Note: the PDK is modified. The flow below ran on IHP SG13G2 with a modified .lib file, in which the cells' delays, pin capacitances and power were randomly rescaled. The results are therefore not those of the original IHP SG13G2. The other PDK files (.lef, .gds, wire RC) are unchanged.

**src/rtl/bkm_result_buffer_pkg.sv**
```systemverilog
// Shared definitions for the BKM result buffer: flag layout and default sizing.
package bkm_result_buffer_pkg;

    localparam int FSIZE = 5;

    localparam int FLAG_INVALID   = 0;
    localparam int FLAG_DIVZERO   = 1;
    localparam int FLAG_OVERFLOW  = 2;
    localparam int FLAG_UNDERFLOW = 3;
    localparam int FLAG_INEXACT   = 4;

    localparam int BKM_RB_DEPTH = 2;
    localparam int BKM_RB_W     = 64;

    function automatic int rb_entry_width(input int w);
        return 2 * w + FSIZE;
    endfunction

endpackage

```
**src/rtl/bkm_fifo_mem.sv**
```systemverilog
// Result storage: DEPTH x DW register array, one write port, combinational read port.
module bkm_fifo_mem #(
    parameter int DEPTH = 2,
    parameter int AW    = 1,
    parameter int DW    = 133
) (
    input  logic          clk,
    input  logic          wr_en,
    input  logic [AW-1:0] wr_addr,
    input  logic [DW-1:0] wr_data,
    input  logic [AW-1:0] rd_addr,
    output logic [DW-1:0] rd_data
);

    // No reset: contents are only observable once the pointers say they are valid.
    logic [DW-1:0] mem [DEPTH];

    always_ff @(posedge clk) begin
        if (wr_en) begin
            mem[wr_addr] <= wr_data;
        end
    end

    assign rd_data = mem[rd_addr];

endmodule

```
**src/rtl/bkm_result_buffer.sv**
```systemverilog
// Small FIFO between the BKM iteration stage and the FPU output port, with
// valid/ready presentation, sticky drop flag and occupancy count.
module bkm_result_buffer
    import bkm_result_buffer_pkg::*;
#(
    parameter int W     = BKM_RB_W,
    parameter int DEPTH = BKM_RB_DEPTH,
    parameter int LOG2D = 1
) (
    input  logic             clk,
    input  logic             arst,
    input  logic             srst,
    input  logic             enable,
    input  logic             done_in,
    input  logic [W-1:0]     X_in,
    input  logic [W-1:0]     Y_in,
    input  logic [FSIZE-1:0] flags_in,
    output logic             in_ready,
    output logic             out_valid,
    input  logic             out_ready,
    output logic [W-1:0]     X_out,
    output logic [W-1:0]     Y_out,
    output logic [FSIZE-1:0] flags_out,
    output logic [LOG2D:0]   count,
    output logic             overflow
);

    localparam int             EW        = 2 * W + FSIZE;
    localparam logic [LOG2D:0] FULL_CNT  = (LOG2D + 1)'(DEPTH);
    localparam logic [LOG2D:0] CNT_ONE   = (LOG2D + 1)'(1);
    localparam logic [LOG2D-1:0] PTR_ONE = LOG2D'(1);

    logic [LOG2D-1:0] wr_ptr_reg, wr_ptr_next;
    logic [LOG2D-1:0] rd_ptr_reg, rd_ptr_next;
    logic [LOG2D:0]   count_reg, count_next;
    logic             overflow_reg, overflow_next;

    logic             is_full, is_empty;
    logic             push, pop, drop;
    logic [EW-1:0]    wr_data, rd_data;

    assign is_full  = (count_reg == FULL_CNT);
    assign is_empty = (count_reg == '0);

    // A full buffer can still accept a result if the head leaves in the same cycle.
    assign pop  = enable & ~is_empty & out_ready;
    assign push = enable & done_in & (~is_full | pop);
    assign drop = enable & done_in & is_full & ~pop;

    always_comb begin
        wr_ptr_next   = wr_ptr_reg;
        rd_ptr_next   = rd_ptr_reg;
        count_next    = count_reg;
        overflow_next = overflow_reg | drop;
        if (push) begin
            wr_ptr_next = wr_ptr_reg + PTR_ONE;
        end
        if (pop) begin
            rd_ptr_next = rd_ptr_reg + PTR_ONE;
        end
        case ({push, pop})
            2'b10:   count_next = count_reg + CNT_ONE;
            2'b01:   count_next = count_reg - CNT_ONE;
            default: count_next = count_reg;
        endcase
    end

    always_ff @(posedge clk or posedge arst) begin
        if (arst) begin
            wr_ptr_reg   <= '0;
            rd_ptr_reg   <= '0;
            count_reg    <= '0;
            overflow_reg <= 1'b0;
        end else if (srst) begin
            wr_ptr_reg   <= '0;
            rd_ptr_reg   <= '0;
            count_reg    <= '0;
            overflow_reg <= 1'b0;
        end else if (enable) begin
            wr_ptr_reg   <= wr_ptr_next;
            rd_ptr_reg   <= rd_ptr_next;
            count_reg    <= count_next;
            overflow_reg <= overflow_next;
        end
    end

    assign wr_data = {X_in, Y_in, flags_in};

    bkm_fifo_mem #(
        .DEPTH (DEPTH),
        .AW    (LOG2D),
        .DW    (EW)
    ) u_mem (
        .clk     (clk),
        .wr_en   (push & ~srst),
        .wr_addr (wr_ptr_reg),
        .wr_data (wr_data),
        .rd_addr (rd_ptr_reg),
        .rd_data (rd_data)
    );

    // Outputs depend only on registered state, never on done_in or out_ready.
    assign out_valid = ~is_empty;
    assign in_ready  = ~is_full;
    assign count     = count_reg;
    assign overflow  = overflow_reg;
    assign X_out     = is_empty ? '0 : rd_data[EW-1 -: W];
    assign Y_out     = is_empty ? '0 : rd_data[FSIZE +: W];
    assign flags_out = is_empty ? '0 : rd_data[FSIZE-1:0];

endmodule
```
**config.mk**
```make
export PLATFORM = ihp-sg13g2
export DESIGN_NAME = bkm_result_buffer
export DESIGN_NICKNAME = d
export VERILOG_FILES = /design/src/rtl/bkm_result_buffer_pkg.sv /design/src/rtl/bkm_fifo_mem.sv /design/src/rtl/bkm_result_buffer.sv
export SDC_FILE = /design/constraint.sdc
export NUM_CORES = 1
export LEC_CHECK = 0
export BUFFER_PORTS_ARGS = -buffer_cell sg13g2_buf_2
export CAP_MARGIN = 25
export CORE_MARGIN = 25
export CORE_UTILIZATION = 50
export CTS_BUF_LIST = sg13g2_buf_4
export CTS_CLUSTER_SIZE = 6
export DETAILED_ROUTE_END_ITERATION = 12
export LIB_FILES = /design/modified/sg13g2_stdcell_typ_1p20V_25C.lib
export PLACE_DENSITY = 0.73
export SYNTH_ARGS = -nofsm -noshare
export SYNTH_HDL_FRONTEND = slang
export SYNTH_SLANG_ARGS = --single-unit
```
**constraint.sdc**
```tcl
create_clock -name clk -period 1.8 [get_ports clk]
set_clock_uncertainty 0.15 [all_clocks]
set_input_delay 0 -clock clk [delete_from_list [all_inputs] [get_ports clk]]
set_output_delay 0 -clock clk [all_outputs]
set_load 0.1 [all_outputs]
```
**ihp-sg13g2_excerpts/config.mk**
```make
# From ihp-sg13g2/config.mk (excerpt)
# A value set with ?= is a default, which the design's own settings replace.
export DONT_USE_CELLS += \
sg13g2_lgcp_1 \
sg13g2_sighold \
sg13g2_slgcp_1 \
sg13g2_dfrbp_2
export IO_PLACER_V ?= Metal2
export IO_PLACER_H ?= Metal3
export CORE_MARGIN ?= 17.5
export PLACE_DENSITY ?= 0.65
export MIN_ROUTING_LAYER    ?= Metal2
export MAX_ROUTING_LAYER    ?= Metal5
```
**ihp-sg13g2_excerpts/tech.lef**
```lef
# From ihp-sg13g2/lef/sg13g2_tech.lef (excerpt)
LAYER Metal2
  TYPE ROUTING ;
  DIRECTION VERTICAL ;
  PITCH 0.48 ;
  WIDTH 0.20 ;
END Metal2
LAYER Metal3
  TYPE ROUTING ;
  DIRECTION HORIZONTAL ;
  PITCH 0.42 ;
  WIDTH 0.20 ;
END Metal3
LAYER Metal4
  TYPE ROUTING ;
  DIRECTION VERTICAL ;
  PITCH 0.48 ;
  WIDTH 0.20 ;
END Metal4
LAYER Metal5
  TYPE ROUTING ;
  DIRECTION HORIZONTAL ;
  PITCH 0.42 ;
  WIDTH 0.20 ;
END Metal5
# From ihp-sg13g2/lef/sg13g2_stdcell.lef (excerpt)
SITE CoreSite
  CLASS CORE ;
  SIZE 0.48 BY 3.78 ;
END CoreSite
```
**ihp-sg13g2_excerpts/setRC.tcl**
```tcl
# From ihp-sg13g2/setRC.tcl (excerpt)
# kohm/um and pF/um, for estimates until the routed wires are extracted.
set_layer_rc -layer Metal2 -resistance 2.53519E-03 -capacitance 1.69121E-04
set_layer_rc -layer Metal3 -resistance 1.54329E-03 -capacitance 1.82832E-04
set_layer_rc -layer Metal4 -resistance 6.31424E-04 -capacitance 1.66454E-04
set_layer_rc -layer Metal5 -resistance 6.84051E-04 -capacitance 8.57431E-05
set_wire_rc -signal -resistance 2.07259E-03 -capacitance 1.73072E-04
set_wire_rc -clock -resistance 2.48603E-03 -capacitance 1.44812E-04
```
**ihp-sg13g2_excerpts/modified/cells.lib**
```liberty
/* Modified .lib (not the original IHP SG13G2 values) */
/* Excerpt of the modified library that the flow read. Cells: for some kinds of gate, the type with
   the most total area after synthesis of run 1. It also covers part of the worst setup path after
   synthesis of run 1. Delay tables are given for some arcs of that path, cut to the rows and
   columns near its slews and loads. Of an arc's conditions, only those that set its delay on the
   path are kept. Further tables are examples, with their first few index points only. Other cells,
   attributes and tables are omitted. */
/* /design/modified/sg13g2_stdcell_typ_1p20V_25C.lib (modified) */
library (sg13g2_stdcell_typ_1p20V_25C) {
  delay_model : table_lookup;
  capacitive_load_unit (1,pf);
  leakage_power_unit : "1pW";
  time_unit : "1ns";
  voltage_unit : "1V";
  nom_voltage : 1.2;
  power_lut_template (POWER_7x7ds1) {
    variable_1 : input_transition_time;
    variable_2 : total_output_net_capacitance;
  }
  lu_table_template (TIMING_DELAY_7x7ds1) {
    variable_1 : input_net_transition;
    variable_2 : total_output_net_capacitance;
  }
  power_lut_template (passive_POWER_7x1ds1) {
    variable_1 : input_transition_time;
  }
  cell (sg13g2_a21oi_1) {
    area : 9.072;
    cell_leakage_power : 318.246;
    pin (Y) {
      direction : "output";
      function : "!((A1*A2)+B1)";
      timing () {
        related_pin : "B1";
        timing_sense : negative_unate;
        timing_type : combinational;
        when : "(A1 * !A2)";
        cell_rise (TIMING_DELAY_7x7ds1) {
          index_1 ("0.0186, 0.0966");
          index_2 ("0.0648, 0.108");
          values ( \
            "0.371806, 0.594082", \
            "0.403797, 0.62643" \
          );
        }
      }
      internal_power () {
        related_pin : "B1";
        rise_power (POWER_7x7ds1) {
          index_1 ("0.0186, 0.0966, 0.174");
          index_2 ("0.001, 0.0234, 0.039");
          values ( \
            "0.00286621, 0.00343808, 0.00338533", \
            "0.00279024, 0.00312001, 0.0031814", \
            "0.00298706, 0.00302218, 0.00309823" \
          );
        }
      }
    }
    pin (A1) {
      direction : "input";
      capacitance : 0.0036167;
    }
    pin (A2) {
      direction : "input";
      capacitance : 0.00365939;
    }
    pin (B1) {
      direction : "input";
      capacitance : 0.00345395;
    }
  }
  cell (sg13g2_and2_1) {
    area : 9.072;
    cell_leakage_power : 271.092;
    pin (X) {
      direction : "output";
      function : "(A*B)";
      timing () {
        related_pin : "A";
        timing_sense : positive_unate;
        timing_type : combinational;
        cell_rise (TIMING_DELAY_7x7ds1) {
          index_1 ("0.0186, 0.0966");
          index_2 ("0.001, 0.0234");
          values ( \
            "0.0377896, 0.0769967", \
            "0.0561377, 0.0958996" \
          );
        }
      }
    }
    pin (A) {
      direction : "input";
      capacitance : 0.00259341;
    }
    pin (B) {
      direction : "input";
      capacitance : 0.00258684;
    }
  }
  cell (sg13g2_buf_1) {
    area : 7.2576;
    pin (X) {
      direction : "output";
      function : "A";
      timing () {
        related_pin : "A";
        timing_sense : positive_unate;
        timing_type : combinational;
        cell_fall (TIMING_DELAY_7x7ds1) {
          index_1 ("0.0186, 0.0966, 0.174");
          index_2 ("0.001, 0.0234");
          values ( \
            "0.0479555, 0.0981808", \
            "0.077788, 0.129344", \
            "0.0959331, 0.148752" \
          );
        }
      }
    }
    pin (A) {
      direction : "input";
      capacitance : 0.00187861;
    }
  }
  cell (sg13g2_buf_16) {
    area : 45.36;
    cell_leakage_power : 2091.94;
    pin (X) {
      direction : "output";
      function : "A";
    }
    pin (A) {
      direction : "input";
      capacitance : 0.0141514;
    }
  }
  cell (sg13g2_buf_2) {
    area : 9.072;
    pin (X) {
      direction : "output";
      function : "A";
      timing () {
        related_pin : "A";
        timing_sense : positive_unate;
        timing_type : combinational;
        cell_rise (TIMING_DELAY_7x7ds1) {
          index_1 ("0.0966, 0.174, 0.3294");
          index_2 ("0.001, 0.0468");
          values ( \
            "0.0850926, 0.149898", \
            "0.107137, 0.17329", \
            "0.139041, 0.209042" \
          );
        }
        cell_fall (TIMING_DELAY_7x7ds1) {
          index_1 ("0.0186, 0.0966, 0.174");
          index_2 ("0.001, 0.0468");
          values ( \
            "0.0555534, 0.111537", \
            "0.0885691, 0.145736", \
            "0.110276, 0.169175" \
          );
        }
      }
    }
    pin (A) {
      direction : "input";
      capacitance : 0.00217399;
    }
  }
  cell (sg13g2_dfrbpq_1) {
    area : 48.9888;
    cell_leakage_power : 1000.61;
    pin (Q) {
      direction : "output";
      function : "IQ";
      timing () {
        related_pin : "CLK";
        timing_sense : non_unate;
        timing_type : rising_edge;
        cell_rise (TIMING_DELAY_7x7ds1) {
          index_1 ("0.0186, 0.0966");
          index_2 ("0.0648, 0.108");
          values ( \
            "0.255924, 0.346776", \
            "0.284731, 0.375643" \
          );
        }
      }
    }
    pin (CLK) {
      direction : "input";
      capacitance : 0.00243732;
      internal_power () {
        rise_power (passive_POWER_7x1ds1) {
          index_1 ("0.0186, 0.0966, 0.174");
          values ( \
            "0.0131457, 0.012686, 0.0127174" \
          );
        }
      }
    }
    pin (D) {
      direction : "input";
      capacitance : 0.00124927;
    }
    pin (RESET_B) {
      direction : "input";
      capacitance : 0.00447626;
    }
    ff (IQ,IQN) {
      clear : "RESET_B'";
      clocked_on : "CLK";
      next_state : "D";
    }
  }
  cell (sg13g2_inv_1) {
    area : 5.4432;
    cell_leakage_power : 151.838;
    pin (Y) {
      direction : "output";
      function : "!(A)";
      timing () {
        related_pin : "A";
        timing_sense : negative_unate;
        timing_type : combinational;
        cell_rise (TIMING_DELAY_7x7ds1) {
          index_1 ("0.0186, 0.0966");
          index_2 ("0.001, 0.0234");
          values ( \
            "0.0172743, 0.0713134", \
            "0.0334601, 0.106998" \
          );
        }
      }
    }
    pin (A) {
      direction : "input";
      capacitance : 0.00237998;
    }
  }
  cell (sg13g2_mux2_1) {
    area : 18.144;
    cell_leakage_power : 581.36;
    pin (X) {
      direction : "output";
      function : "(!S*A0)+(S*A1)";
      timing () {
        related_pin : "A0";
        timing_sense : positive_unate;
        timing_type : combinational;
        cell_rise (TIMING_DELAY_7x7ds1) {
          index_1 ("0.0186, 0.0966");
          index_2 ("0.001, 0.0234");
          values ( \
            "0.0575442, 0.108982", \
            "0.0834113, 0.135091" \
          );
        }
      }
      internal_power () {
        related_pin : "S";
        rise_power (POWER_7x7ds1) {
          index_1 ("0.0186, 0.0966, 0.174");
          index_2 ("0.001, 0.0234");
          values ( \
            "0.0127075, 0.0132403", \
            "0.0125796, 0.0130854", \
            "0.0125359, 0.0129426" \
          );
        }
      }
    }
    pin (A0) {
      direction : "input";
      capacitance : 0.00261372;
    }
    pin (A1) {
      direction : "input";
      capacitance : 0.00271153;
    }
    pin (S) {
      direction : "input";
      capacitance : 0.00474729;
    }
  }
  cell (sg13g2_nand2b_1) {
    area : 9.072;
    cell_leakage_power : 231.512;
    pin (Y) {
      direction : "output";
      function : "!(!A_N*B)";
      timing () {
        related_pin : "A_N";
        timing_sense : positive_unate;
        timing_type : combinational;
        cell_rise (TIMING_DELAY_7x7ds1) {
          index_1 ("0.0186, 0.0966, 0.174");
          index_2 ("0.001, 0.0234, 0.039");
          values ( \
            "0.0354211, 0.0799428, 0.109537", \
            "0.0580999, 0.10301, 0.132731", \
            "0.072403, 0.117724, 0.147398" \
          );
        }
      }
    }
    pin (A_N) {
      direction : "input";
      capacitance : 0.00213007;
    }
    pin (B) {
      direction : "input";
      capacitance : 0.0028741;
    }
  }
  cell (sg13g2_nor2_1) {
    area : 7.2576;
    pin (Y) {
      direction : "output";
      function : "!(A+B)";
      timing () {
        related_pin : "B";
        timing_sense : negative_unate;
        timing_type : combinational;
        cell_fall (TIMING_DELAY_7x7ds1) {
          index_1 ("0.0186, 0.0966");
          index_2 ("0.001, 0.0234, 0.039");
          values ( \
            "0.0186479, 0.0626795, 0.0919794", \
            "0.036717, 0.101814, 0.133612" \
          );
        }
      }
    }
    pin (A) {
      direction : "input";
      capacitance : 0.00252376;
    }
    pin (B) {
      direction : "input";
      capacitance : 0.00242282;
    }
  }
  cell (sg13g2_nor2b_1) {
    area : 9.072;
    cell_leakage_power : 358.21;
    pin (Y) {
      direction : "output";
      function : "!(A+!B_N)";
    }
    pin (A) {
      direction : "input";
      capacitance : 0.00242649;
    }
    pin (B_N) {
      direction : "input";
      capacitance : 0.00188072;
    }
  }
  cell (sg13g2_o21ai_1) {
    area : 9.072;
    cell_leakage_power : 290.006;
    pin (Y) {
      direction : "output";
      function : "!((A1+A2)*B1)";
      timing () {
        related_pin : "A1";
        timing_sense : negative_unate;
        timing_type : combinational;
        cell_rise (TIMING_DELAY_7x7ds1) {
          index_1 ("0.0186, 0.0966, 0.174");
          index_2 ("0.001, 0.0234");
          values ( \
            "0.0380997, 0.127467", \
            "0.0543485, 0.145938", \
            "0.0649139, 0.161746" \
          );
        }
      }
    }
    pin (A1) {
      direction : "input";
      capacitance : 0.00377614;
    }
    pin (A2) {
      direction : "input";
      capacitance : 0.00374147;
    }
    pin (B1) {
      direction : "input";
      capacitance : 0.00359479;
    }
  }
  cell (sg13g2_tiehi) {
    area : 7.2576;
    cell_leakage_power : 101.035;
    pin (L_HI) {
      direction : "output";
      function : "1";
    }
  }
  cell (sg13g2_xor2_1) {
    area : 14.5152;
    cell_leakage_power : 397.357;
    pin (X) {
      direction : "output";
      function : "(A^B)";
      timing () {
        related_pin : "A";
        timing_sense : non_unate;
        timing_type : combinational;
        cell_rise (TIMING_DELAY_7x7ds1) {
          index_1 ("0.0186, 0.0966, 0.174");
          index_2 ("0.001, 0.0234, 0.039");
          values ( \
            "0.0446319, 0.144907, 0.213585", \
            "0.0663781, 0.170063, 0.238965", \
            "0.079686, 0.191239, 0.260717" \
          );
        }
      }
    }
    pin (A) {
      direction : "input";
      capacitance : 0.00465367;
    }
    pin (B) {
      direction : "input";
      capacitance : 0.00415984;
    }
  }
}
```
The following results are with the modified .lib, not the original.
* After elaboration in Yosys (flattened, before gate mapping)
Memories as Yosys holds them, arrays and structs flattened. Cells that the tools add are included.
Storage, ports and cells: output and inout bits 138, input port bits 139, logic and storage cells 49, flip-flop bits (word level) 5, memories kept 1, memory bits (writable) 266
Memories:
- u_mem.mem | depth 2, width 133, rd ports 1, clocked after memory_dff 0, write ports 1, RTL line bkm_fifo_mem.sv:16 | logic [DW-1:0] mem [DEPTH];
Cells by class: muxes and demuxes 16, equality and inequality tests 3, reductions and logical operators 8, bitwise logic cells 13, add/sub/neg operators 4
Operators with widths (number):
- $mux 64 | 2
- $mux 1 | 10
- $and 1x1->1 | 7
- $reduce_and 2->1 | 3
- $reduce_bool 2->1 | 3
- $mux 5 | 1
- $eq 2x2->1 const B | 2
- $mux 2 | 2
- $not 1->1 | 4
- $pmux 2 s2 | 1
- $reduce_bool 3->1 | 1
- $add 1x1->1 const B | 2
- $add 2x1->2 const B | 1
- $eq 2x1->1 const B | 1
- $logic_not 2->1 | 1
- $or 1x1->1 | 2
- $sub 2x1->2 const B | 1

* Depth between registers and ports, before layout
Gate-level depths: netlist of run 1.
depth after elaboration 10, depth in mapped cells 9, gate-level depth less buffers 5

* Cells and area by module
Synthesis of run 1 repeated with hierarchy kept, for this count alone.
Second synthesis, totals: cells, all modules 899, area total of the unflattened synthesis 23325.9 µm²
By module, submodules not included:
- bkm_fifo_mem | cells each 713, instances 1, seq. area each 13031.0 µm², area each 21335.5 µm²
- bkm_result_buffer | cells each 186, instances 1, seq. area each 244.9 µm², area each 1990.4 µm²

* Worst setup path before layout of run 1
OpenSTA, ideal clock, no wires.
kind reg2out, start point register count_reg[0], in the netlist count[0], end point output X_out[56], required time 1650 ps, cell stages (with the launch flop) 7, path buffers 4, arrival 1379 ps, path slack 271 ps, path through dfrbpq_1 -> buf_2 -> nor2_1 -> buf_1 -> buf_2 -> buf_2 -> a21oi_1
On the way: cells in the longest elaborated chain, start to end 2
RTL lines:
- from (decl) | RTL line bkm_result_buffer.sv:35 | logic [LOG2D:0] count_reg, count_next;
- from (signal assigned) | RTL line bkm_result_buffer.sv:82 | count_reg <= count_next;
- $logic_not 2->1 | RTL line bkm_result_buffer.sv:43 | assign is_empty = (count_reg == '0);
- $mux 64 | RTL line bkm_result_buffer.sv:107 | assign X_out = is_empty ? '0 : rd_data[EW-1 -: W];
- to (decl) | RTL line bkm_result_buffer.sv:21 | output logic [W-1:0] X_out,
Every way passes these cells.

* Worst setup path after layout of run 1
start point register count_reg[0], in the netlist count[0], end point output Y_out[50]
On the way: cells in the longest elaborated chain, start to end 2
RTL lines:
- $logic_not 2->1 | RTL line bkm_result_buffer.sv:43
- $mux 64 | RTL line bkm_result_buffer.sv:108 | assign Y_out = is_empty ? '0 : rd_data[FSIZE +: W];
- to (decl) | RTL line bkm_result_buffer.sv:22 | output logic [W-1:0] Y_out,
Every way passes these cells.

* The excerpt's cells in the synthesized netlist of run 1
Instances and area:
- dfrbpq_1 | number 271, area of all instances 13276.0 µm²
- mux2_1 | number 267, area of all instances 4844.4 µm²
- a21oi_1 | number 137, area of all instances 1242.9 µm²
- nand2b_1 | number 133, area of all instances 1206.6 µm²
- buf_16 | number 9, area of all instances 408.2 µm²
- buf_1 | number 41, area of all instances 297.6 µm²
- buf_2 | number 9, area of all instances 81.6 µm²
- nor2b_1 | number 4, area of all instances 36.3 µm²
- nor2_1 | number 4, area of all instances 29.0 µm²
- and2_1 | number 2, area of all instances 18.1 µm²
- o21ai_1 | number 2, area of all instances 18.1 µm²
- xor2_1 | number 1, area of all instances 14.5 µm²
- inv_1 | number 2, area of all instances 10.9 µm²
- tiehi | number 1, area of all instances 7.3 µm²
- types not in the excerpt (12) | number 164, area of all instances 1460.6 µm²
- all cells | number 1047, area of all instances 22952.2 µm²

* Cell delays on the worst setup path before layout of run 1
OpenSTA, ideal clock, no wires.
Launch: kind reg2out, launch clock arrival 0.0000 ns
Arcs:
- dfrbpq_1 | pins CLK->Q, transitions rise->rise, slew at the input 0.0000 ns, fanout 2, load capacitance 0.1022 pF, cell delay 0.3277 ns
- buf_2 | pins A->X, transitions rise->rise, slew at the input 0.3185 ns, fanout 6, load capacitance 0.0196 pF, cell delay 0.1651 ns
- nor2_1 | pins B->Y, transitions rise->fall, slew at the input 0.0557 ns, fanout 1, load capacitance 0.0018 pF, cell delay 0.0293 ns
- buf_1 | pins A->X, transitions fall->fall, slew at the input 0.0179 ns, fanout 8, load capacitance 0.0156 pF, cell delay 0.0804 ns
- buf_2 | pins A->X, transitions fall->fall, slew at the input 0.0519 ns, fanout 10, load capacitance 0.0251 pF, cell delay 0.0993 ns
- buf_2 | pins A->X, transitions fall->fall, slew at the input 0.0467 ns, fanout 10, load capacitance 0.0337 pF, cell delay 0.1077 ns
- a21oi_1 | pins B1->Y, transitions fall->rise, slew at the input 0.0578 ns, fanout 1, load capacitance 0.1000 pF, cell delay 0.5691 ns
End of the path: arrival 1.3787 ns, required time 1.6500 ns, path slack 0.2713 ns

The following results are with the modified .lib, not the original.
==> impl_metrics.csv, run 1 <==
group,metric,value,unit
outcome,status,"complete, no violations",
sta,drv_fanout,0,
synth,synth.cell_area,23000,sq um
sta,fin_crit,1.66,ns
clock_tree,cts_inserted_buffers,61,
place,numPlacedInstances,1628,
power,p_int,14.9,mW
synth,synth_top_cell_area_share,57.8,%
clock_tree,tritoncts,"built",
power,powerDensity,560,nW/um^2
cells_and_area,layout.nets,2110,
sta,holdWs,0.0356,ns
route,drc_errors,0,
clock_tree,clockRootBuffer,"buf_4",
worst_setup_path,endpoint_kind,"output port",
clock_tree,worstSkewPairLatency,0.34,ns
cells_and_area,num_antenna_cells,0,
worst_setup_path,cp_data_arrival_time,1.51,ns
global_routing,grt_max_degree,9,
synth,synth.avg_cell_area,21.9,sq um
clock_tree,clkSinkCount,271,
route,wl_metal2,29900,um
floorplanning,rows,56,
floorplanning,dieArea,69800,sq um
sta,worst_slew_pin_slew,0.477,ns
clock_tree,htree_levels,3,
global_routing,grt_pass1_wl,79100,um
synth,yosys-top-cells-count,"dfrbpq_1, mux2_1, a21oi_1",
power,p_comb_share,17.9,%
sta,final.setup.tns,0,ns
route,via_count,10400,
clock_tree,clockBufferDepth,3,
power,p_leak,1910,nW
power,p_seq_share,67.3,%
power,clockPowerShare,14.8,%
cells_and_area,drive_gt1_share,18.6,%
worst_setup_path,cp-start-kind,"flip-flop",
worst_setup_path,critPathKind,"flip-flop to output port",
route,viasPerCell,5.22,
power,vdd.ir_drop.worst,8.12,mV
global_routing,grt_overflow,0,
floorplanning,n_tap_cell,0,
place,hpwlAfterDp,36900,um
route,dr.pass1.iters,4,
cells_and_area,final_area,32800,sq um
route,avgRoutedWirePerCell,27.5,um
sta,fmax,0.601,GHz
worst_setup_path,crit_required,1.65,ns
synth,yosysMostFrequentCell,"dfrbpq_1",
cells_and_area,largest_register_ffs,266,
cells_and_area,fillers,1777,
floorplanning,ioPinCount,277,
sta,fin_crit_sh,92.5,%
place,gp_congestion,0.568,
power,power_switching,3.51,mW
floorplanning,die_w,264,um
run,drv_cap,0,
synth,synthTopCellsByArea,"dfrbpq_1, mux2_1, a21oi_1, nand2b_1, nand2_1",
place,placed_area,27100,sq um
sta,grt_setup_unrepaired,"no",
sta,setup_ws,0.135,ns
floorplanning,start_util,50.8,%
power,p_sw_share,19.1,%
route,drt_wl_total,55100,um
floorplanning,coreArea,45200,sq um
synth,synth_flop_cell,"dfrbpq_1",
worst_setup_path,crit_fanout,8,
synth,yosys_warnings,1,
global_routing,antenna_found_initial,0,
synth,syn_inst,1047,
global_routing,grt_usage,9.75,%
global_routing,grt_pass1_vias,11100,
clock_tree,clk_pin_slew_worst_paths,0.04,ns
cells_and_area,layout.cells.non_filler,2003,
place,pre_cts_slack,0.273,ns
worst_hold_path,hold_path.class,"primary input to flip-flop",
sta,slew-limit-headroom,81.0,%
route,metal4_wirelength,1630,um
synth,seq_area_frac_synth,57.8,%
sta,setup_viol,0,
synth,synth-seq-cells,271,
worst_setup_path,r2r_slack,0.26,ns
cells_and_area,syn_to_final_growth,42.9,%
sta,maxSlewViolCount,0,
clock_tree,cts_setup_buffers,0,
place,io_buffers,276,
clock_tree,post_cts_resized,0,
route,first_iter_violations,611,
route,ant_nets,0,
floorplanning,die_h,264,um
synth,synth.distinct_cells,26,
sta,finalHoldViolations,0,
synth,yosys.area.top_type,"dfrbpq_1",
route,wl_metal3,23600,um
## metal layers
metal,up-vias,track usage (%),part of all wire [%]
Metal2,4788,24.0,54
Metal1,5401,-,-
Metal5,-,0,0
Metal3,258,15.8,43
Metal4,0,0.0436,3.0
## final cells by class
type | instances | area [sq um] | share of cell area (%)
Tie cell | 266 | 1930 | 5.88
Inverter | 3 | 18.1 | 0.0553
Sequential cell | 271 | 13300 | 40.5
Timing Repair Buffer | 677 | 8000 | 24.4
Clock inverter | 30 | 171 | 0.520
Clock buffer | 65 | 943 | 2.88
Multi-Input combinational cell | 691 | 8470 | 25.8
## placed cells by master, fill, tap and decap left out
cell type      Yosys  final
inv_2              1      5
buf_4             14     65
o21ai_1            2      2
and2_1             2      2
nor2b_1            4      4
a21oi_1          137    137
dfrbpq_1         271    271
inv_1              2     28
mux2_1           267    267
a21o_1             1      1
nand3_1            1      1
nor2_1             4      4
nor3_1             1      1
nor3_2             1      1
nand2_1          133    133
nor4_1             1      1
nor2b_2            1      1
xor2_1             1      1
tiehi              1    266
dlygate4sd3_1      0    280
and3_1             1      1
buf_2              9    301
buf_1             41     96
nand3b_1           1      1
nand2b_1         133    133
## logic make-up (layout without fill, tap and decap cells)
logic type | after synthesis | after routing | share of synthesized area [%]
compound gates | 140 | 140 | 5.55
mux | 267 | 267 | 21.1
buf+inv | 84 | 775 | 5.22
flops | 271 | 271 | 57.8
simple gates | 283 | 283 | 10.2
xor+xnor | 1 | 1 | 0.0632
other cells | 1 | 266 | 0.0316
## final timing paths
check	from	end	depth (start not counted)
min in group asynchronous	arst	count[0]	3
max in group asynchronous	arst	rd_ptr_reg	3
max reg2reg	count[1]	u_mem.mem[1][72]	7
min	X_in[63]	u_mem.mem[1][132]	3
max	count[0]	Y_out[50]	7
min reg2reg	u_mem.mem[1][20]	u_mem.mem[1][20]	1
## power by group through the flow
stage	registers, mW	clock network, mW	logic, mW
4_1_cts	12.4	2.69	3.20
3_3_place_gp	12.4	0	2.81
3_5_place_dp	12.4	0	2.86
5_1_grt	12.5	3.00	3.49
6_report	12.4	2.73	3.29
2_1_floorplan	12.3	0	2.39
## metrics by stage
stage	power (mW)	util, %
after global placement	15.2	60.0
after detailed placement	15.3	60.0
after floorplan	14.6	-
after CTS	18.2	71.8
after global routing	19.0	72.6
final	18.4	72.6
## worst max-delay path, cell delays in order, from the launching register on
cell and delay, ns:
dfrbpq_1 0.19, nor2_1 0.08, buf_2 0.13, buf_1 0.11, buf_1 0.19, buf_1 0.21
a21oi_1 0.07, buf_2 0.19
## repair_timing
item | in CTS | in global routing
setup endpoints to repair | 0 | 0
hold buffers | 260 | 20
endpoints found under the hold margin | 276 | 33
(Power assumes the default switching activity.)
==> inputs of run 2 (changes only) <==
==> constraint.sdc (replaced) <==
create_clock -name clk -period 1.8 [get_ports clk]
set_clock_uncertainty 0.15 [all_clocks]
set_input_delay 0 -clock clk [delete_from_list [all_inputs] [get_ports clk]]
set_output_delay 0 -clock clk [all_outputs]
set_load 0.01 [all_outputs]
The following results are with the modified .lib, not the original.
==> run 2 against run 1 <==
Net effect: sequential share of layout area about the same; die area stayed put; maximum frequency is 1.8% higher; sequential power about the same; hold slack improved by 0.00094 ns; combinational power decreased by 23%; largest power group unchanged; sequential cell count stayed put; non-clock buffer count stayed put; critical endpoint is now X_out[0].
==> impl_metrics.csv, run 2 (synthesis results as in run 1) <==
group,metric,value,unit
floorplanning,coreArea,45200,sq um
floorplanning,dieArea,69800,sq um
sta,fmax,0.612,GHz
cells_and_area,drive_gt1_share,18.2,%
floorplanning,start_util,50.8,%
sta,maxSlewViolCount,0,
clock_tree,htree_levels,3,
sta,finalHoldViolations,0,
clock_tree,tritoncts,"built",
clock_tree,clockRootBuffer,"buf_4",
sta,drv_fanout,0,
sta,setup_ws,0.166,ns
power,finalPower,17.7,mW
floorplanning,n_tap_cell,0,
floorplanning,rows,56,
worst_setup_path,critPathKind,"flip-flop to output port",
place,gp_congestion,0.569,
floorplanning,die_w,264,um
cells_and_area,syn_to_final_growth,43.1,%
sta,fin_crit,1.63,ns
clock_tree,clockBufferDepth,3,
global_routing,grt_pass1_wl,80700,um
route,dr.pass1.iters,5,
cells_and_area,num_antenna_cells,0,
route,ant_nets,0,
sta,slew-limit-headroom,90.2,%
worst_setup_path,crit_required,1.65,ns
clock_tree,worstSkewPairLatency,0.34,ns
place,hpwlAfterDp,37300,um
route,avgRoutedWirePerCell,27.7,um
worst_setup_path,crit_fanout,8,
worst_setup_path,endpoint_kind,"output port",
clock_tree,cts_setup_buffers,0,
power,vdd.ir_drop.worst,8.80,mV
global_routing,grt_overflow,0,
sta,grt_setup_unrepaired,"no",
route,drc_errors,0,
sta,worst_slew_pin_slew,0.246,ns
sta,fin_crit_sh,90.8,%
power,powerDensity,538,nW/um^2
outcome,status,"complete, no violations",
global_routing,grt_pass1_vias,11100,
route,first_iter_violations,612,
place,pre_cts_slack,0.415,ns
cells_and_area,final_common_cell,"buf_2",
global_routing,grt_usage,9.98,%
sta,final.setup.tns,0,ns
worst_setup_path,r2r_slack,0.41,ns
route,via_count,10500,
cells_and_area,layout.nets,2111,
power,p_leak,1900,nW
sta,setup_viol,0,
floorplanning,die_h,264,um
clock_tree,cts_inserted_buffers,62,
worst_setup_path,cp-start-kind,"flip-flop",
run,drv_cap,0,
cells_and_area,largest_register_ffs,266,
global_routing,grt_max_degree,9,
sta,holdWs,0.0366,ns
clock_tree,clk_pin_slew_worst_paths,0.04,ns
worst_hold_path,hold_path.class,"primary input to flip-flop",
floorplanning,ioPinCount,277,
route,viasPerCell,5.22,
place,io_buffers,276,
clock_tree,clkSinkCount,271,
cells_and_area,layout_common_cells,"buf_2, dlygate4sd3_1, dfrbpq_1",
worst_setup_path,cp_data_arrival_time,1.48,ns
global_routing,antenna_found_initial,0,
route,drt_wl_total,55600,um
cells_and_area,fillers,1803,
-- run 2: cell types whose count changed in the layout (fill, tap and decap cells not counted) --
cell,before,now
buf_2,301,288
inv_2,5,9
inv_1,28,30
buf_1,96,109
inv_4,0,1
-- run 2: report_power, final --
part	total, mW	internal, mW	switching [mW]
Clock	2.76	1.33	1.43
Combinational	2.53	1.69	0.837
Sequential	12.4	11.9	0.504
-- run 2: repair_timing --
item,4_1_cts,5_1_grt
endpoints found under the hold margin,276,11
gates resized for setup,0,0
hold buffers,274,6
setup endpoints to repair,0,0
-- run 2: worst paths after layout --
kind	start	end	cells past startpoint
setup / recovery	count[0]	X_out[0]	7
hold / removal	X_in[62]	u_mem.mem[1][131]	3
setup reg to reg	count[1]	u_mem.mem[0][49]	8
hold reg to reg	u_mem.mem[1][0]	u_mem.mem[1][0]	1
max in group asynchronous	arst	rd_ptr_reg	3
min in group asynchronous	arst	count[0]	3
-- run 2: layout make-up --
class	count	area, sq um	area share (%)
Sequential cell	271	13300	40.4
Multi-Input combinational cell	691	8470	25.8
Timing Repair Buffer	677	7980	24.3
Tie cell	266	1930	5.88
Clock buffer	65	943	2.87
Clock inverter	37	221	0.674
Inverter	3	18.1	0.0553
-- run 2: worst max-delay path: stages (launching register included) --
cell and delay [ns]:
dfrbpq_1 0.18, nor2_1 0.13, buf_2 0.18, buf_1 0.16
buf_1 0.13, buf_1 0.17, a21oi_1 0.09, buf_2 0.10
-- run 2: routing by layer --
layer | GRT usage, % | up-vias | routed length (um)
Metal5 | 0 | - | 0
Metal4 | 0.180 | 0 | 1700
Metal3 | 15.6 | 263 | 23600
Metal2 | 25.1 | 4832 | 30200
Metal1 | - | 5406 | -
-- run 2: through the flow --
step / util, % / instance area (sq um) / instances
finish: 72.6 / 32800 / 2010
global route: 72.6 / 32800 / 2010
CTS: 72.4 / 32700 / 2004
detailed placement: 59.9 / 27100 / 1628
global placement: 59.9 / 27100 / 1628
floorplan: - / 24900 / 1312
==> inputs of run 3 (changes only) <==
--- a/config.mk
+++ b/config.mk
@@ -5,6 +5,7 @@
 export SDC_FILE = /design/constraint.sdc
 export NUM_CORES = 1
 export LEC_CHECK = 0
+export ABC_AREA = 1
 export BUFFER_PORTS_ARGS = -buffer_cell sg13g2_buf_2
 export CAP_MARGIN = 25
 export CORE_MARGIN = 25
@@ -14,6 +15,7 @@
 export DETAILED_ROUTE_END_ITERATION = 12
 export LIB_FILES = /design/modified/sg13g2_stdcell_typ_1p20V_25C.lib
 export PLACE_DENSITY = 0.73
+export SETUP_SLACK_MARGIN = 0.2
 export SYNTH_ARGS = -nofsm -noshare
 export SYNTH_HDL_FRONTEND = slang
 export SYNTH_SLANG_ARGS = --single-unit
The following results are with the modified .lib, not the original.
==> run 3 against run 2 <==
Net effect: hold slack got worse by 0.012 ns; via count increased by 25%; non-clock buffer count increased by 51; global-route usage increased by 0.31 points; combinational power increased by 49%; utilization decreased by 3.3 points; routed wire length increased by 8.0%; design area increased by 2.0%; first-iteration DRC count increased by 44%; critical path depth unchanged; synthesized area increased by 6.2%; sequential cell count unchanged; largest cell class unchanged; largest power group unchanged; highest routed layer is now Metal5.
==> impl_metrics.csv, run 3 <==
group,metric,value,unit
outcome,status,"complete, no violations",
synth,synth.distinct_cells,21,
floorplanning,rows,58,
global_routing,grt_usage,10.3,%
worst_setup_path,critPathKind,"flip-flop to output port",
sta,fin_crit,1.48,ns
route,drt_wl_total,60000,um
power,powerDensity,590,nW/um^2
clock_tree,clkSinkCount,271,
global_routing,grt_max_degree,9,
power,clockPowerShare,14.0,%
synth,yosys_warnings,1,
clock_tree,clockRootBuffer,"buf_4",
global_routing,grt_pass1_vias,12900,
sta,drv_fanout,0,
floorplanning,die_h,271,um
power,finalPower,19.8,mW
clock_tree,cts_inserted_buffers,62,
clock_tree,clk_pin_slew_worst_paths,0.04,ns
power,p_comb_share,19.1,%
sta,maxSlewViolCount,0,
sta,slew-limit-headroom,92.3,%
clock_tree,htree_levels,3,
power,power_switching,4.20,mW
synth,yosys-top-cells-count,"o21ai_1, inv_1, dfrbpq_1",
floorplanning,start_util,50.4,%
worst_setup_path,reg2reg_depth,12,
power,p_sw_share,21.2,%
sta,grt_setup_unrepaired,"yes",
route,ant_nets,0,
sta,final.setup.tns,0,ns
place,hpwlAfterDp,39200,um
sta,finalHoldViolations,0,
sta,fin_crit_sh,82.5,%
synth,seq_area_frac_synth,54.5,%
sta,holdWs,0.0247,ns
global_routing,antenna_found_initial,0,
synth,synth_top_cell_area_share,54.5,%
floorplanning,coreArea,48300,sq um
cells_and_area,largest_register_ffs,266,
route,first_iter_violations,884,
worst_setup_path,cp-start-kind,"flip-flop",
synth,synthTopCellsByArea,"dfrbpq_1, o21ai_1, nand2_1, inv_1, a21oi_1",
route,drc_errors,0,
route,avgRoutedWirePerCell,24.3,um
cells_and_area,final_area,33500,sq um
worst_setup_path,crit_required,1.65,ns
synth,synth-seq-cells,271,
clock_tree,clockBufferDepth,3,
sta,fmax,0.674,GHz
floorplanning,n_tap_cell,0,
floorplanning,ioPinCount,277,
synth,yosysMostFrequentCell,"o21ai_1",
power,p_seq_share,66.9,%
synth,synth_flop_cell,"dfrbpq_1",
cells_and_area,layout_common_cells,"o21ai_1, buf_2, inv_1",
route,viasPerCell,5.32,
worst_hold_path,hold_path.class,"primary input to flip-flop",
clock_tree,worstSkewPairLatency,0.33,ns
place,io_buffers,276,
cells_and_area,drive_gt1_share,18.2,%
worst_setup_path,cp_data_arrival_time,1.33,ns
floorplanning,die_w,271,um
route,via_count,13200,
power,p_int,15.6,mW
synth,syn_inst,1483,
synth,synth.cell_area,24400,sq um
worst_setup_path,endpoint_kind,"output port",
cells_and_area,final_common_cell,"o21ai_1",
power,vdd.ir_drop.worst,25.2,mV
global_routing,grt_pass1_wl,88900,um
synth,yosys.area.top_type,"dfrbpq_1",
run,drv_cap,0,
power,p_leak,2140,nW
worst_setup_path,crit_fanout,7,
cells_and_area,layout.nets,2574,
place,placed_area,27800,sq um
global_routing,grt_overflow,0,
clock_tree,tritoncts,"built",
place,gp_congestion,0.573,
sta,setup_viol,0,
route,dr.pass1.iters,5,
cells_and_area,num_antenna_cells,0,
cells_and_area,syn_to_final_growth,37.5,%
floorplanning,dieArea,73300,sq um
sta,worst_slew_pin_slew,0.192,ns
worst_hold_path,whs_path_depth,4,
synth,synth.avg_cell_area,16.4,sq um
-- run 3: changes by cell type after synthesis, sizes merged, moves of 2 or more --
cell,before,now
nor3,2,0
mux2,267,0
nand2b,133,1
o21ai,2,402
nand2,133,280
a21oi,137,135
inv,3,275
buf,81,105
nand3,1,4
nor2b,5,1
-- run 3: worst paths after layout --
kind                                endpoint  slack, ns               from
min                         u_mem.mem[1][11]       0.02            Y_in[6]
max in group asynchronous           overflow       1.37               arst
min in group asynchronous         wr_ptr_reg       0.11               arst
min reg2reg                u_mem.mem[0][112]       0.05  u_mem.mem[0][112]
max reg2reg                u_mem.mem[0][118]       0.48           count[1]
max                                Y_out[38]       0.32           count[0]
-- run 3: kinds of logic (layout without fill, tap and decap cells) --
group | after synthesis | count (layout) | share of synthesized area (%)
AO/OA/AOI/OAI | 537 | 537 | 20.0
buffers and inverters | 380 | 1106 | 15.7
flip-flops | 271 | 271 | 54.5
other | 1 | 266 | 0.0298
AND/OR/NAND/NOR | 294 | 294 | 9.81
-- run 3: power groups by stage --
stage	combinational (mW)	sequential, mW	clock (mW)
after floorplan	2.24	13.1	0
after global placement	3.15	13.2	0
after detailed placement	3.25	13.3	0
after CTS	3.60	13.2	2.75
after global routing	4.19	13.3	3.04
final	3.78	13.2	2.76
-- run 3: critical path, stage by stage (launching register included) --
cell and delay, ns:
dfrbpq_1 0.19, nand2b_2 0.12, buf_2 0.12, buf_1 0.12, buf_1 0.14, o21ai_1 0.04, a21oi_1 0.13, buf_2 0.13
-- run 3: routing by layer --
metal | GRT usage, % | up-vias | wire length [um]
Metal1 | - | 6609 | -
Metal2 | 26.5 | 6024 | 31900
Metal3 | 15.2 | 511 | 24600
Metal4 | 0.696 | 10 | 3500
Metal5 | 0 | - | 24
-- run 3: per-stage QoR --
step | worst slack [ns] | cells | utilization [%]
after floorplan | 0.924 | 1748 | -
after CTS | 0.208 | 2459 | 68.8
after detailed placement | 0.461 | 2093 | 57.5
final | 0.315 | 2474 | 69.4
after global placement | 0.514 | 2093 | 57.5
after global routing | 0.186 | 2474 | 69.4
-- run 3: layout make-up --
cell class / instances / area, sq um
clock inverter: 38 / 225
clock buffer: 65 / 943
tie: 266 / 1930
sequential: 271 / 13300
inverter: 275 / 1510
fill: 2123 / 14800
timing repair buffer: 728 / 8350
multi-input combinational: 831 / 7270
-- run 3: repair_timing --
item | CTS | global route
hold buffers | 263 | 12
pin swaps | 0 | 0
hold endpoints to repair | 276 | 22
setup endpoints to repair | 15 | 74
resized for setup | 3 | 14
setup buffers | 0 | 3
